File: config.mk
export PLATFORM = asap7
export DESIGN_NAME = fir_rom_sequencer
export DESIGN_NICKNAME = d
export VERILOG_FILES = /design/src/rtl/fir_rom_sequencer.sv
export SDC_FILE = /design/constraint.sdc
export NUM_CORES = 1
export LEC_CHECK = 0
export ABC_AREA = 0
export BUFFER_PORTS_ARGS = -buffer_cell BUFx4_ASAP7_75t_R
export CAP_MARGIN = 30
export CORE_MARGIN = 2
export CORE_UTILIZATION = 45
export CORNER = BC
export CTS_CLUSTER_SIZE = 12
export DETAILED_ROUTE_END_ITERATION = 12
export PLACE_DENSITY = 0.66
export SETUP_SLACK_MARGIN = 10.0
export SYNTH_ARGS = -nofsm -noshare
export SYNTH_HDL_FRONTEND = slang
export SYNTH_SLANG_ARGS = --single-unit
export TNS_END_PERCENT = 5
File: constraint.sdc
# times in ps, capacitances in fF
create_clock -name clk -period 290 [get_ports clk]
set_input_delay 58 -clock clk [delete_from_list [all_inputs] [get_ports clk]]
set_output_delay 58 -clock clk [all_outputs]
set_load 5 [all_outputs]
File: src/rtl/fir_rom_sequencer.sv
// Sequential tap engine for the ROM-based FIR: one shared ROM address port,
// one tap per cycle, registered result held until the consumer takes it.
module fir_rom_sequencer #(
  parameter int TAPS = 4,
  parameter int DW   = 8,
  parameter int PW   = 16,
  parameter int AW   = 18,
  localparam int SW  = $clog2(TAPS)
) (
  input  logic          clk,
  input  logic          rst_n,
  input  logic          in_valid,
  input  logic [DW-1:0] in_data,
  output logic          in_ready,
  input  logic          flush,
  output logic [DW-1:0] rom_addr,
  output logic [SW-1:0] rom_sel,
  input  logic [PW-1:0] rom_data,
  output logic          out_valid,
  output logic [AW-1:0] out_data,
  input  logic          out_ready
);

  typedef enum logic [1:0] {IDLE, MAC, DONE} state_t;

  state_t                  state, state_nxt;
  logic [TAPS-1:0][DW-1:0] dline;
  logic [AW-1:0]           acc;
  logic [AW-1:0]           sum;
  logic [SW-1:0]           idx;
  logic                    last;
  logic                    accept;
  logic                    clr;

  assign sum    = acc + {{(AW-PW){1'b0}}, rom_data};
  assign last   = (idx == SW'(TAPS-1));
  assign clr    = (state == IDLE) & flush;
  assign accept = in_valid & in_ready;

  always_ff @(posedge clk or negedge rst_n)
    if (!rst_n) state <= IDLE;
    else        state <= state_nxt;

  always_comb begin
    state_nxt = state;
    case (state)
      IDLE:    if (accept)    state_nxt = MAC;
      MAC:     if (last)      state_nxt = DONE;
      DONE:    if (out_ready) state_nxt = IDLE;
      default:                state_nxt = IDLE;
    endcase
  end

  // ROM port is parked at 0 whenever no tap is being read
  always_comb begin
    in_ready = (state == IDLE) & ~flush;
    rom_addr = '0;
    rom_sel  = '0;
    if (state == MAC) begin
      rom_addr = dline[idx];
      rom_sel  = idx;
    end
  end

  always_ff @(posedge clk or negedge rst_n)
    if (!rst_n) begin
      dline     <= '0;
      acc       <= '0;
      idx       <= '0;
      out_valid <= 1'b0;
      out_data  <= '0;
    end else begin
      case (state)
        IDLE: begin
          if (clr) dline <= '0;
          else if (accept) begin
            dline <= {dline[TAPS-2:0], in_data};
            acc   <= '0;
            idx   <= '0;
          end
        end
        MAC: begin
          acc <= sum;
          idx <= idx + SW'(1);
          if (last) begin
            out_data  <= sum;
            out_valid <= 1'b1;
          end
        end
        DONE: if (out_ready) out_valid <= 1'b0;
        default: ;
      endcase
    end

endmodule

After elaboration in Yosys (flattened, before gate mapping)
Index checks and enable logic that the tools add are counted.
{"block": "op_classes", "n_addsub": 2, "eq_ne": 7, "bitwise_logic": 4, "n_mul": 0, "reduce_logical": 9, "muxes": 19, "div_mod_pow": 0, "magnitude_cmp": 1, "shifts": 0}
{"cell": "32-bit two-way mux", "count": 2}
{"cell": "18-bit two-way mux", "count": 2}
{"cell": "18-bit case mux with 2 select lines", "count": 1}
{"cell": "18-bit by 16-bit adder with 18-bit output", "count": 1}
{"cell": "8-bit binary-select mux with 2-bit select", "count": 1}
{"cell": "8-bit two-way mux", "count": 2}
{"cell": "2-bit two-way mux", "count": 6}
{"cell": "3-bit AND reduction", "count": 3}
{"cell": "2-bit != test, second input constant", "count": 4}
{"cell": "2-bit case mux with 3 select lines", "count": 1}
{"cell": "2-bit nonzero test", "count": 3}
{"cell": "2-bit == test, second input constant", "count": 2}
{"cell": "2-bit case mux with 2 select lines", "count": 1}
{"cell": "2-bit AND reduction", "count": 2}
{"cell": "1-bit bitwise AND", "count": 3}
{"cell": "2-bit by 3-bit less-than comparator with 1-bit output, second input constant", "count": 1}
{"cell": "2-bit by 1-bit adder with 2-bit output, second input constant", "count": 1}
{"cell": "2-bit by 1-bit == test with 1-bit output, second input constant", "count": 1}
{"cell": "2-bit logical NOT", "count": 1}
{"cell": "1-bit two-way mux", "count": 2}
{"cell": "1-bit case mux with 2 select lines", "count": 1}
{"cell": "1-bit NOT", "count": 1}
{"block": "totals", "inputBits": 29, "n_memories": 0, "ff_bits": 73, "out_inout_bits": 30, "mem_bits_rw": 0, "latch_bits": 0, "rom_bits": 0}

Longest topological paths before layout
Gate-level depths: netlist (run 1).
{"block": "depth", "ltp_word": 6, "mapped_depth": 11, "depth_no_buf": 11}

Least setup slack after synthesis (run 1)
Ideal clock, no wire load.
{"block": "synth_path", "kind": "register to register", "start": "reg acc[0]", "end": "reg out_data[16]", "synth_period_minus_slack_ps": 274.2, "required_time_ps": 275.3, "n_path_buf": 0, "path_slack_ps": 15.8, "t_arrival_ps": 259.5, "stages_incl_launch_ff": 12, "setup_time_ps": 14.7, "cell_sequence": "DFFASRHQNx1 -> INVx1 -> AND2x2 -> FAx1 -> INVx1 -> MAJx2 -> MAJx2 -> AO21x2 -> AO221x2 -> AOI21x1 -> XOR2x1 -> OA21x2"}
{"block": "synth_between", "elab_chain_cells": 1}
{"element": "start, declared", "line_no": "28", "rtl": "logic [AW-1:0] acc;"}
{"element": "start signal, assigned", "line_no": "83", "rtl": "acc <= sum;"}
{"element": "18-bit by 16-bit adder with 18-bit output", "line_no": "35", "rtl": "assign sum = acc + {{(AW-PW){1'b0}}, rom_data};"}
{"element": "end signal, assigned", "line_no": "86", "rtl": "out_data <= sum;"}
{"element": "end, declared", "line_no": "20", "rtl": "output logic [AW-1:0] out_data,"}
Every way passes these cells.
A chain may end at the register's enable or synchronous reset.

Worst setup path in the final report (run 1)
{"block": "layout_path", "start": "reg idx[1]", "end": "out rom_addr[2]"}
{"block": "layout_between", "elab_chain_cells": 3}
{"element": "start, declared", "line_no": "30", "rtl": "logic [SW-1:0] idx;"}
{"element": "start signal, assigned", "line_no": "84", "rtl": "idx <= idx + SW'(1);"}
{"element": "8-bit binary-select mux with 2-bit select", "line_no": "60", "rtl": "rom_addr = dline[idx];"}
{"element": "8-bit two-way mux (not written as such)", "line_no": "60"}
{"element": "8-bit two-way mux", "line_no": "59", "rtl": "if (state == MAC) begin"}
{"element": "end, declared", "line_no": "16", "rtl": "output logic [DW-1:0] rom_addr,"}
Every way passes these cells. The select of a mux whose other input is x is not followed.

==> results.txt, run 1 <==
Status -> finished, final reports clean
Via Count -> 4,659
DRC errors left -> 0
Final wirelength -> 1350 um
Worst EP required -> 232 ps
Crit-path max FO -> 7
DR WL/cell -> 1.96 um
Overflow after GRT -> 0
Clock slew at reported path FFs -> 22 ps
Design Power -> 0.00260 W
Final setup vio count -> 0
Share of cells above drive strength 1 -> 37.0%
Core box area -> 144 um^2
Clk_skew -> 3.28 ps
Seq/Total Area, Yosys -> 41.5%
Post-synthesis async set-or-reset flop share -> 100%
Largest net degree at the start of global routing -> 74
CP Capture Point -> rom_addr[2]
DP HPWL -> 973 um
Final net count -> 623
Input/output buffers -> 58
Setup crit start -> idx[1]
Io pins -> 59
Max VDD drop -> 5.88 mV
Die height -> 16.2 um
H-tree levels -> 3
Max stage delay on crit path -> 58 ps
RSZ-0062 raised after global routing -> yes
Initial Utilization -> 46.3%
Cells along the critical path -> INVx1 > AND3x1 > AO33x2 > BUFx4
Synthesis Warnings -> 1
Startpoint of the worst register-to-register path -> acc[0]
Critical path capture point type -> output pin
Worst skew pair latency -> 50 ps
Row count -> 44
CP Depth -> 4
Yosys reg bits -> 73
Main flop type after synthesis -> DFFASRHQNx1
WS Path Type -> flop to output pin
Avg Cell Area, Syn -> 0.146 um^2
Tmin final -> 275 ps
Synth unique cells -> 37
Drt first pass iters -> 4
Synthesized area -> 66.6 um^2
Drt first-iter violations -> 110
Flop-to-flop setup slack -> 17 ps
Power Dens Cells -> 32,500 mW/mm^2
Syn Inst Count -> 457
Post-route insts no fill -> 686
Die area -> 261 um^2
Fmax -> 3.64 GHz
Max-cap violations -> 0
Worst-margin pin slew -> 173 ps
Worst R2R Path Depth -> 11
Max-slew headroom -> 45.9%
Startpoint Class -> flop
Crit path arrival time -> 217 ps
N_diodes -> 0
Fin. Hold Viols -> 0
Hold_buf cts -> 0
Clock buffer depth -> 2
Buffers & Inverters on Critical Path -> 2
Total CTS buffers -> 9
Slew Limit Fails -> 0
Reg area -> 27.7 um^2
Die width -> 16.2 um
CP max-delay cell -> DFFASRHQNx1
TNS Setup -> 0 ps
Post-route ant nets -> 0
Hold WC Path Type -> input pin to flop
Fin area -> 80.0 um^2
Vias per cell -> 6.79
CTS tree -> built
Root Driver -> BUFx4
First-pass GRT wire length -> 2170 um
Fill count -> 769
Vias in the first global route -> 4,240
Area of the multi-input gates -> 35.0 um^2
Placed insts -> 666
Total global-route track usage -> 6.37%
Leakage power -> 41.0 nW
RD Place Congestion -> 0.533
Layout Area Growth over Synthesis -> 20.1%
Clock sinks -> 73
CP delay by family, top -> flip-flops
Crit share post-route -> 94.8%
RR Endpoint -> out_data[16]
Cell Area, Placed -> 77.8 um^2
stage by stage:
| step | hold WS [ps] | setup slack (ps) | utilization [%] |
|---|---|---|---|
| after global routing | 21.2 | 8.04 | 55.6 |
| after CTS | 24.1 | 11.7 | 55.4 |
| final | 24.2 | 15.2 | 55.6 |
| after floorplan | 37.4 | 15.8 | - |
| after detailed placement | 38.5 | 2.49 | 54.2 |
| after global placement | 38.7 | 4.07 | 54.2 |
kinds of logic after synthesis:
family | count (synthesis) | synth area share, %
and+or+nand+nor | 126 | 17.2
AOI/OAI and AO/OA | 139 | 24.7
other | 1 | 0.0657
buffers and inverters | 73 | 5.80
adders and majority gates | 8 | 1.69
xor gates and xnor gates | 37 | 8.98
DFF | 73 | 41.5
report_power, final:
group / total (W) / switching (W) / internal, W / leakage (nW)
logic: 0.00167 / 0.000833 / 0.000840 / 31.7
clock network: 0.000271 / 0.000147 / 0.000124 / 1.39
registers: 0.000651 / 0.000132 / 0.000519 / 7.94
sequential cells by signal, summed over array words and instances, names as in the netlist:
register and count:
out_valid 1, acc 18, state 2, out_data 18, idx 2, dline 32
per-layer routing:
layer / track usage, % / wire (um) / part of all wire (%)
M7: 0 / 0 / 0
M6: 0 / 0 / 0
M5: 2.48 / 55 / 4.1
M4: 2.19 / 114 / 8.5
M3: 12.0 / 635 / 47
M2: 14.6 / 540 / 40
cells in the final DEF (no fill, tap or decap), types with 2 or more instances in the layout:
| master | instances |
|---|---|
| XNOR2x2 | 22 |
| AO32x1 | 7 |
| OAI21x1 | 9 |
| NAND2x1 | 41 |
| INVx1 | 48 |
| AND3x1 | 14 |
| NOR2x1 | 12 |
| BUFx4 | 67 |
| BUFx3 | 16 |
| AO221x1 | 5 |
| OR2x2 | 9 |
| OA21x2 | 13 |
| INVx2 | 3 |
| TIEHIx1 | 73 |
| MAJx2 | 7 |
| AO33x2 | 5 |
| OA211x2 | 14 |
| AO21x2 | 3 |
| AO211x2 | 2 |
| DFFASRHQNx1 | 73 |
| AND2x2 | 36 |
| INVx5 | 2 |
| OAI22x1 | 26 |
| AOI21x1 | 6 |
| OR3x1 | 7 |
| INVx3 | 2 |
| XOR2x2 | 12 |
| NAND3x1 | 4 |
| AO22x1 | 6 |
| AO21x1 | 39 |
| XNOR2x1 | 2 |
repair_timing:
item / 4_1_cts / 5_1_grt
setup buffers: 0 / 4
gates resized for setup: 0 / 1
endpoints found under the setup margin: 0 / 12
worst min-delay path by stage:
stage,startpoint,endpoint,slack [ps],cells past startpoint
finish,in_data[4],dline[4],24,2
global route,in_data[3],dline[3],21,2
CTS,in_data[2],dline[2],24,2
detailed placement,dline[24],dline[24],39,1
global placement,out_data[5],out_data[5],39,1
floorplan,out_data[5],out_data[5],37,1
area by class of cell:
cell class	count	share of cell area (%)
Sequential cell	73	34.6
Tie cell	73	3.99
Multi-Input combinational cell	310	43.8
Clock inverter	5	0.547
Clock buffer	11	1.66
Timing Repair Buffer	75	9.34
Tap cell	88	3.21
Inverter	51	2.84
synth_stat cells, types with 6 or more instances:
cell,n,area share (%)
DFFASRHQNx1,73,42
INVx1,49,3.2
NAND2x1,41,5.4
AO21x1,39,5.1
AND2x2,36,4.7
OAI22x1,26,5.7
BUFx2,22,2.4
XNOR2x2,22,5.3
AND3x1,14,1.8
OA211x2,14,2.5
OA21x2,13,2.0
NOR2x1,12,1.6
XOR2x2,12,2.9
OAI21x1,9,1.6
OR2x2,9,1.2
AO32x1,7,1.2
MAJx2,7,1.4
OR3x1,7,0.92
AO22x1,6,1.2
AOI21x1,6,1.1
No activity file was read; power rests on OpenSTA's default activity.
==> run 2: changes to the inputs <==
- GPL_TIMING_DRIVEN: default -> 0
==> results.txt, run 2 (synthesized netlist as in run 1, its figures left out) <==
Fin area -> 81.0 um^2 (+1.3%)
Drt first-iter violations -> 102 (-7.3%)
Total CTS buffers -> 9 (unchanged)
Root Driver -> BUFx4
Input/output buffers -> 57 (-1.7%)
H-tree levels -> 3 (unchanged)
Util after Layout -> 56.3% (+0.70 points)
RD Place Congestion -> 0.557 (+4.4%)
Crit-path max FO -> 10 (+3)
DP HPWL -> 1070 um (+10%)
Slew Limit Fails -> 0 (unchanged)
Clk_skew -> 2.92 ps (-0.357 ps)
Flop-to-flop setup slack -> 11 ps (-5 ps)
N_diodes -> 0 (unchanged)
DR WL/cell -> 2.07 um (+5.3%)
Min Hold Slack -> 25.4 ps (+1.21 ps)
Critical path capture point type -> output pin
Leakage power -> 41.8 nW (+2.0%)
Worst-margin pin slew -> 173 ps (+0.350 ps)
WS Path Type -> flop to output pin
Final setup vio count -> 0 (unchanged)
TNS Setup -> 0 ps (unchanged)
Via Count -> 4,833 (+3.7%)
Crit path arrival time -> 221 ps (+4 ps)
Tmin final -> 279 ps (+4.18 ps)
Top Registers -> dline: 32 flops, acc: 18 flops, out_data: 18 flops
Hold WC Path Type -> input pin to async pin
Total global-route track usage -> 6.74% (+0.37 points)
Die width -> 16.2 um (unchanged)
Number of flip-flops in the largest register -> 32 (unchanged)
Largest net degree at the start of global routing -> 74 (unchanged)
Die height -> 16.2 um (unchanged)
CTS tree -> built
Vias in the first global route -> 4,541 (+7.1%)
Startpoint Class -> flop
Io pins -> 59 (unchanged)
Clock sinks -> 73 (unchanged)
Final net count -> 637 (+2.2%)
Fmax -> 3.58 GHz (-1.5%)
Max-cap violations -> 0 (unchanged)
Worst EP required -> 232 ps (about the same)
Status -> finished, final reports clean
Power Dens Cells -> 32,700 mW/mm^2 (+0.60%)
Max VDD drop -> 5.89 mV (+0.26%)
Final worst slack -> 11.0 ps (-4.18 ps)
Cell Area, Placed -> 78.1 um^2 (+0.39%)
RSZ-0062 raised after global routing -> yes
Reg with most FFs -> dline
Fin. Hold Viols -> 0 (unchanged)
Place WS -> -17.9 ps (-20.4 ps)
Vias per cell -> 6.90 (+1.7%)
Row count -> 44 (unchanged)
Clock slew at reported path FFs -> 19 ps (-3 ps)
Final wirelength -> 1450 um (+7.4%)
Die area -> 261 um^2 (unchanged)
Core box area -> 144 um^2 (unchanged)
Post-route ant nets -> 0 (unchanged)
Most frequent cells in the layout -> 73 x DFFASRHQNx1, 73 x TIEHIx1, 66 x BUFx4
Crit share post-route -> 96.2% (+1.4 points)
DRC errors left -> 0 (unchanged)
Max-slew headroom -> 45.8% (-0.11 points)
Hold_buf cts -> 0 (unchanged)
Overflow after GRT -> 0 (unchanged)
First-pass GRT wire length -> 2300 um (+5.8%)
Drt first pass iters -> 4 (unchanged)
Worst skew pair latency -> 48 ps (-2 ps)
Initial Utilization -> 46.3% (unchanged)
Layout Area Growth over Synthesis -> 21.6%
Clock buffer depth -> 2 (unchanged)
Share of cells above drive strength 1 -> 38.6% (+1.6 points)
## run 2: cell types whose count changed in the layout (fill, tap and decap cells not counted), sizes merged
cell  before  now
BUF       86  100
## run 2: where the power goes
group	switching, W	internal (W)
registers	0.000119	0.000519
logic	0.000871	0.000860
clock network	0.000151	0.000124
total	0.00114	0.00150
## run 2: timing repair
action,in CTS,in global routing
setup endpoints to repair,12,12
pin swaps,3,3
gates resized for setup,5,3
setup buffers,6,4
endpoints found under the hold margin,0,0
## run 2: final timing paths
kind | startpoint | to | cells past startpoint
min | rst_n | out_data[11] | 1
max | state[0] | rom_addr[0] | 6
max reg2reg | acc[0] | out_data[16] | 11
max in group asynchronous | rst_n | dline[29] | 1
min in group clk | in_data[3] | dline[3] | 2
min reg2reg | dline[24] | dline[24] | 1
## run 2: critical path, stage by stage (launching register included)
cell         delay [ps]
DFFASRHQNx1          49
INVx2                13
BUFx3                21
AND2x4               23
BUFx4f               23
OA21x2               19
BUFx4                21
## run 2: final cells by class
cell class / count / area, um^2
Fill cell: 792 / 62.7
Tap cell: 88 / 2.57
Buffer: 22 / 1.71
Multi-Input combinational cell: 310 / 35.1
Sequential cell: 73 / 27.7
Clock buffer: 11 / 1.33
Inverter: 51 / 2.29
Clock inverter: 5 / 0.437
Timing Repair Buffer: 67 / 6.69
Tie cell: 73 / 3.19
## run 2: per-layer routing
layer  track usage [%]  vias up  wire (um)
M7                   0        -          0
M6                   0        0          0
M5                2.49        0         56
M4                2.00       45        127
M3                13.4      253        704
M2                15.0     2747        558
M1                   -     1788          -
## run 2: per-stage QoR
| stage | power, W | std cells |
|---|---|---|
| floorplan | 0.00203 | 529 |
| global placement | 0.00232 | 674 |
| detailed placement | 0.00233 | 674 |
| CTS | 0.00264 | 696 |
| global route | 0.00274 | 700 |
| finish | 0.00264 | 700 |
==> run 3: changes to the inputs <==
--- a/config.mk
+++ b/config.mk
@@ -10,3 +10,3 @@
 export CAP_MARGIN = 30
-export CORE_MARGIN = 2
+export CORE_MARGIN = 1
 export CORE_UTILIZATION = 45
--- a/constraint.sdc
+++ b/constraint.sdc
@@ -4,2 +4,2 @@
 set_output_delay 58 -clock clk [all_outputs]
-set_load 5 [all_outputs]
+set_load 0.5 [all_outputs]
==> results.txt, run 3 (synthesized netlist as in run 1, its figures left out) <==
Crit-path max FO -> 7 (-3)
Final worst slack -> 12.0 ps (+0.980 ps)
Worst skew pair latency -> 48 ps (about the same)
Via Count -> 4,758 (-1.6%)
Startpoint Class -> flop
RD Place Congestion -> 0.534 (-4.0%)
H-tree levels -> 3 (unchanged)
Most frequent cells in the layout -> 73 x DFFASRHQNx1, 73 x TIEHIx1, 66 x BUFx4
Worst EP required -> 324 ps (+92 ps)
CTS tree -> built
Reg area -> 27.7 um^2 (unchanged)
Root Driver -> BUFx4
Buffers & Inverters on Critical Path -> 2 (-2)
N_diodes -> 0 (unchanged)
Largest net degree at the start of global routing -> 74 (unchanged)
Overflow after GRT -> 0 (unchanged)
DP HPWL -> 993 um (-7.3%)
DRC errors left -> 0 (unchanged)
Crit path arrival time -> 312 ps (+91 ps)
Crit share post-route -> 95.9% (-0.34 points)
Worst hold start -> in_data[5]
Final wirelength -> 1380 um (-4.6%)
Fill count -> 747 (-5.7%)
Post-route insts no fill -> 696 (-0.57%)
Tmin final -> 278 ps (-0.980 ps)
Number of flip-flops in the largest register -> 32 (unchanged)
Vias per cell -> 6.84 (-0.99%)
Layout Area Growth over Synthesis -> 20.9%
Util after Layout -> 56.0% (-0.30 points)
Final net count -> 634 (-0.47%)
Total CTS buffers -> 9 (unchanged)
Leakage power -> 41.4 nW (-1.0%)
Worst-margin pin slew -> 149 ps (-24.8 ps)
Post-route ant nets -> 0 (unchanged)
CP delay by family, top -> compound AO/OA/AOI/OAI gates
Fin. Hold Viols -> 0 (unchanged)
Setup crit start -> acc[0]
Drt first pass iters -> 2 (-2)
Fmax -> 3.60 GHz (+0.35%)
Area of the multi-input gates -> 35.1 um^2 (unchanged)
Hold WC Path Type -> input pin to flop
Share of cells above drive strength 1 -> 38.2% (-0.40 points)
Clock slew at reported path FFs -> 19 ps (about the same)
Startpoint of the worst register-to-register path -> acc[0]
TNS Setup -> 0 ps (unchanged)
Max-slew headroom -> 53.5% (+7.7 points)
First-pass GRT wire length -> 2200 um (-4.3%)
Die area -> 201 um^2 (-23%)
Place WS -> -15.3 ps (+2.55 ps)
WS Path Type -> flop to flop
Die height -> 14.2 um (-12%)
Core box area -> 144 um^2 (unchanged)
RSZ-0062 raised after global routing -> yes
Clock sinks -> 73 (unchanged)
Clk_skew -> 3.09 ps (+0.173 ps)
Max stage delay on crit path -> 47 ps (about the same)
Io pins -> 59 (unchanged)
Critical path capture point type -> flop
Input/output buffers -> 57 (unchanged)
CP max-delay cell -> DFFASRHQNx1
Max VDD drop -> 6.04 mV (+2.5%)
Cells along the critical path -> INVx2 > AND2x2 > FAx1 > INVx1 > MAJx2 > MAJx2 > AO21x2 > AO221x2 > AOI21x1 > XOR2x1 > OA21x2
Row count -> 44 (unchanged)
Power Dens Cells -> 31,000 mW/mm^2 (-5.2%)
Hold_buf cts -> 0 (unchanged)
Total global-route track usage -> 8.72% (+2.0 points)
Worst path most repeated cell -> MAJx2
Drt first-iter violations -> 78 (-24%)
Max-cap violations -> 0 (unchanged)
DR WL/cell -> 1.98 um (-4.1%)
Slew Limit Fails -> 0 (unchanged)
Die width -> 14.2 um (-12%)
Reg with most FFs -> dline
Vias in the first global route -> 4,467 (-1.6%)
Placed insts -> 674 (unchanged)
Final setup vio count -> 0 (unchanged)
Clock buffer depth -> 2 (unchanged)
Top Registers -> dline: 32 flops, acc: 18 flops, out_data: 18 flops
Status -> finished, final reports clean
Initial Utilization -> 46.3% (unchanged)
## run 3: cell types whose count changed in the layout (fill, tap and decap cells not counted)
cell / before / now
BUFx4f: 2 / 1
BUFx8: 1 / 0
INVx4: 1 / 3
BUFx3: 11 / 9
INVx3: 2 / 0
## run 3: path summary, 6_finish.rpt
check | to | slack [ps] | cells past startpoint
worst max-delay path | out_data[16] | 12 | 11
worst min-delay path | dline[5] | 26 | 2
worst max register to register | out_data[16] | 12 | 11
worst min register to register | dline[28] | 39 | 1
max in group asynchronous | dline[19] | 220 | 1
min in group asynchronous | out_data[11] | 30 | 1
## run 3: report_power, final
part           switching [W]  internal, W  leakage, nW
sequential          0.000122     0.000519         7.94
clock               0.000151     0.000109         1.27
combinational       0.000745     0.000848         32.2
total                0.00102      0.00148         41.4
## run 3: final cells by class
cell class | instances | share of cell area (%)
Buffer | 22 | 2.08
Clock buffer | 10 | 1.43
Clock inverter | 5 | 0.579
Inverter | 51 | 2.84
Multi-Input combinational cell | 310 | 43.6
Sequential cell | 73 | 34.4
Tap cell | 88 | 3.19
Tie cell | 73 | 3.97
Timing Repair Buffer | 64 | 7.98
## run 3: repair_timing
item,in CTS,in global routing
setup buffers,5,2
setup endpoints to repair,12,12
pin swaps,3,5
gates resized for setup,3,4
## run 3: per-layer routing
layer / GRT usage (%) / routed length (um) / vias up
M1: - / - / 1780
M2: 20.4 / 563 / 2699
M3: 17.0 / 666 / 236
M4: 2.32 / 106 / 43
M5: 3.01 / 42 / 0
M6: 0 / 0 / 0
M7: 0 / 0 / -
## run 3: per-stage QoR
stage	instance area [um^2]	hold WS [ps]	power [W]
after floorplan	69.8	37.4	0.00191
after CTS	80.3	24.2	0.00249
after detailed placement	78.1	38.8	0.00220
after global routing	80.5	22.6	0.00258
final	80.5	26.2	0.00249
after global placement	78.1	39.0	0.00219
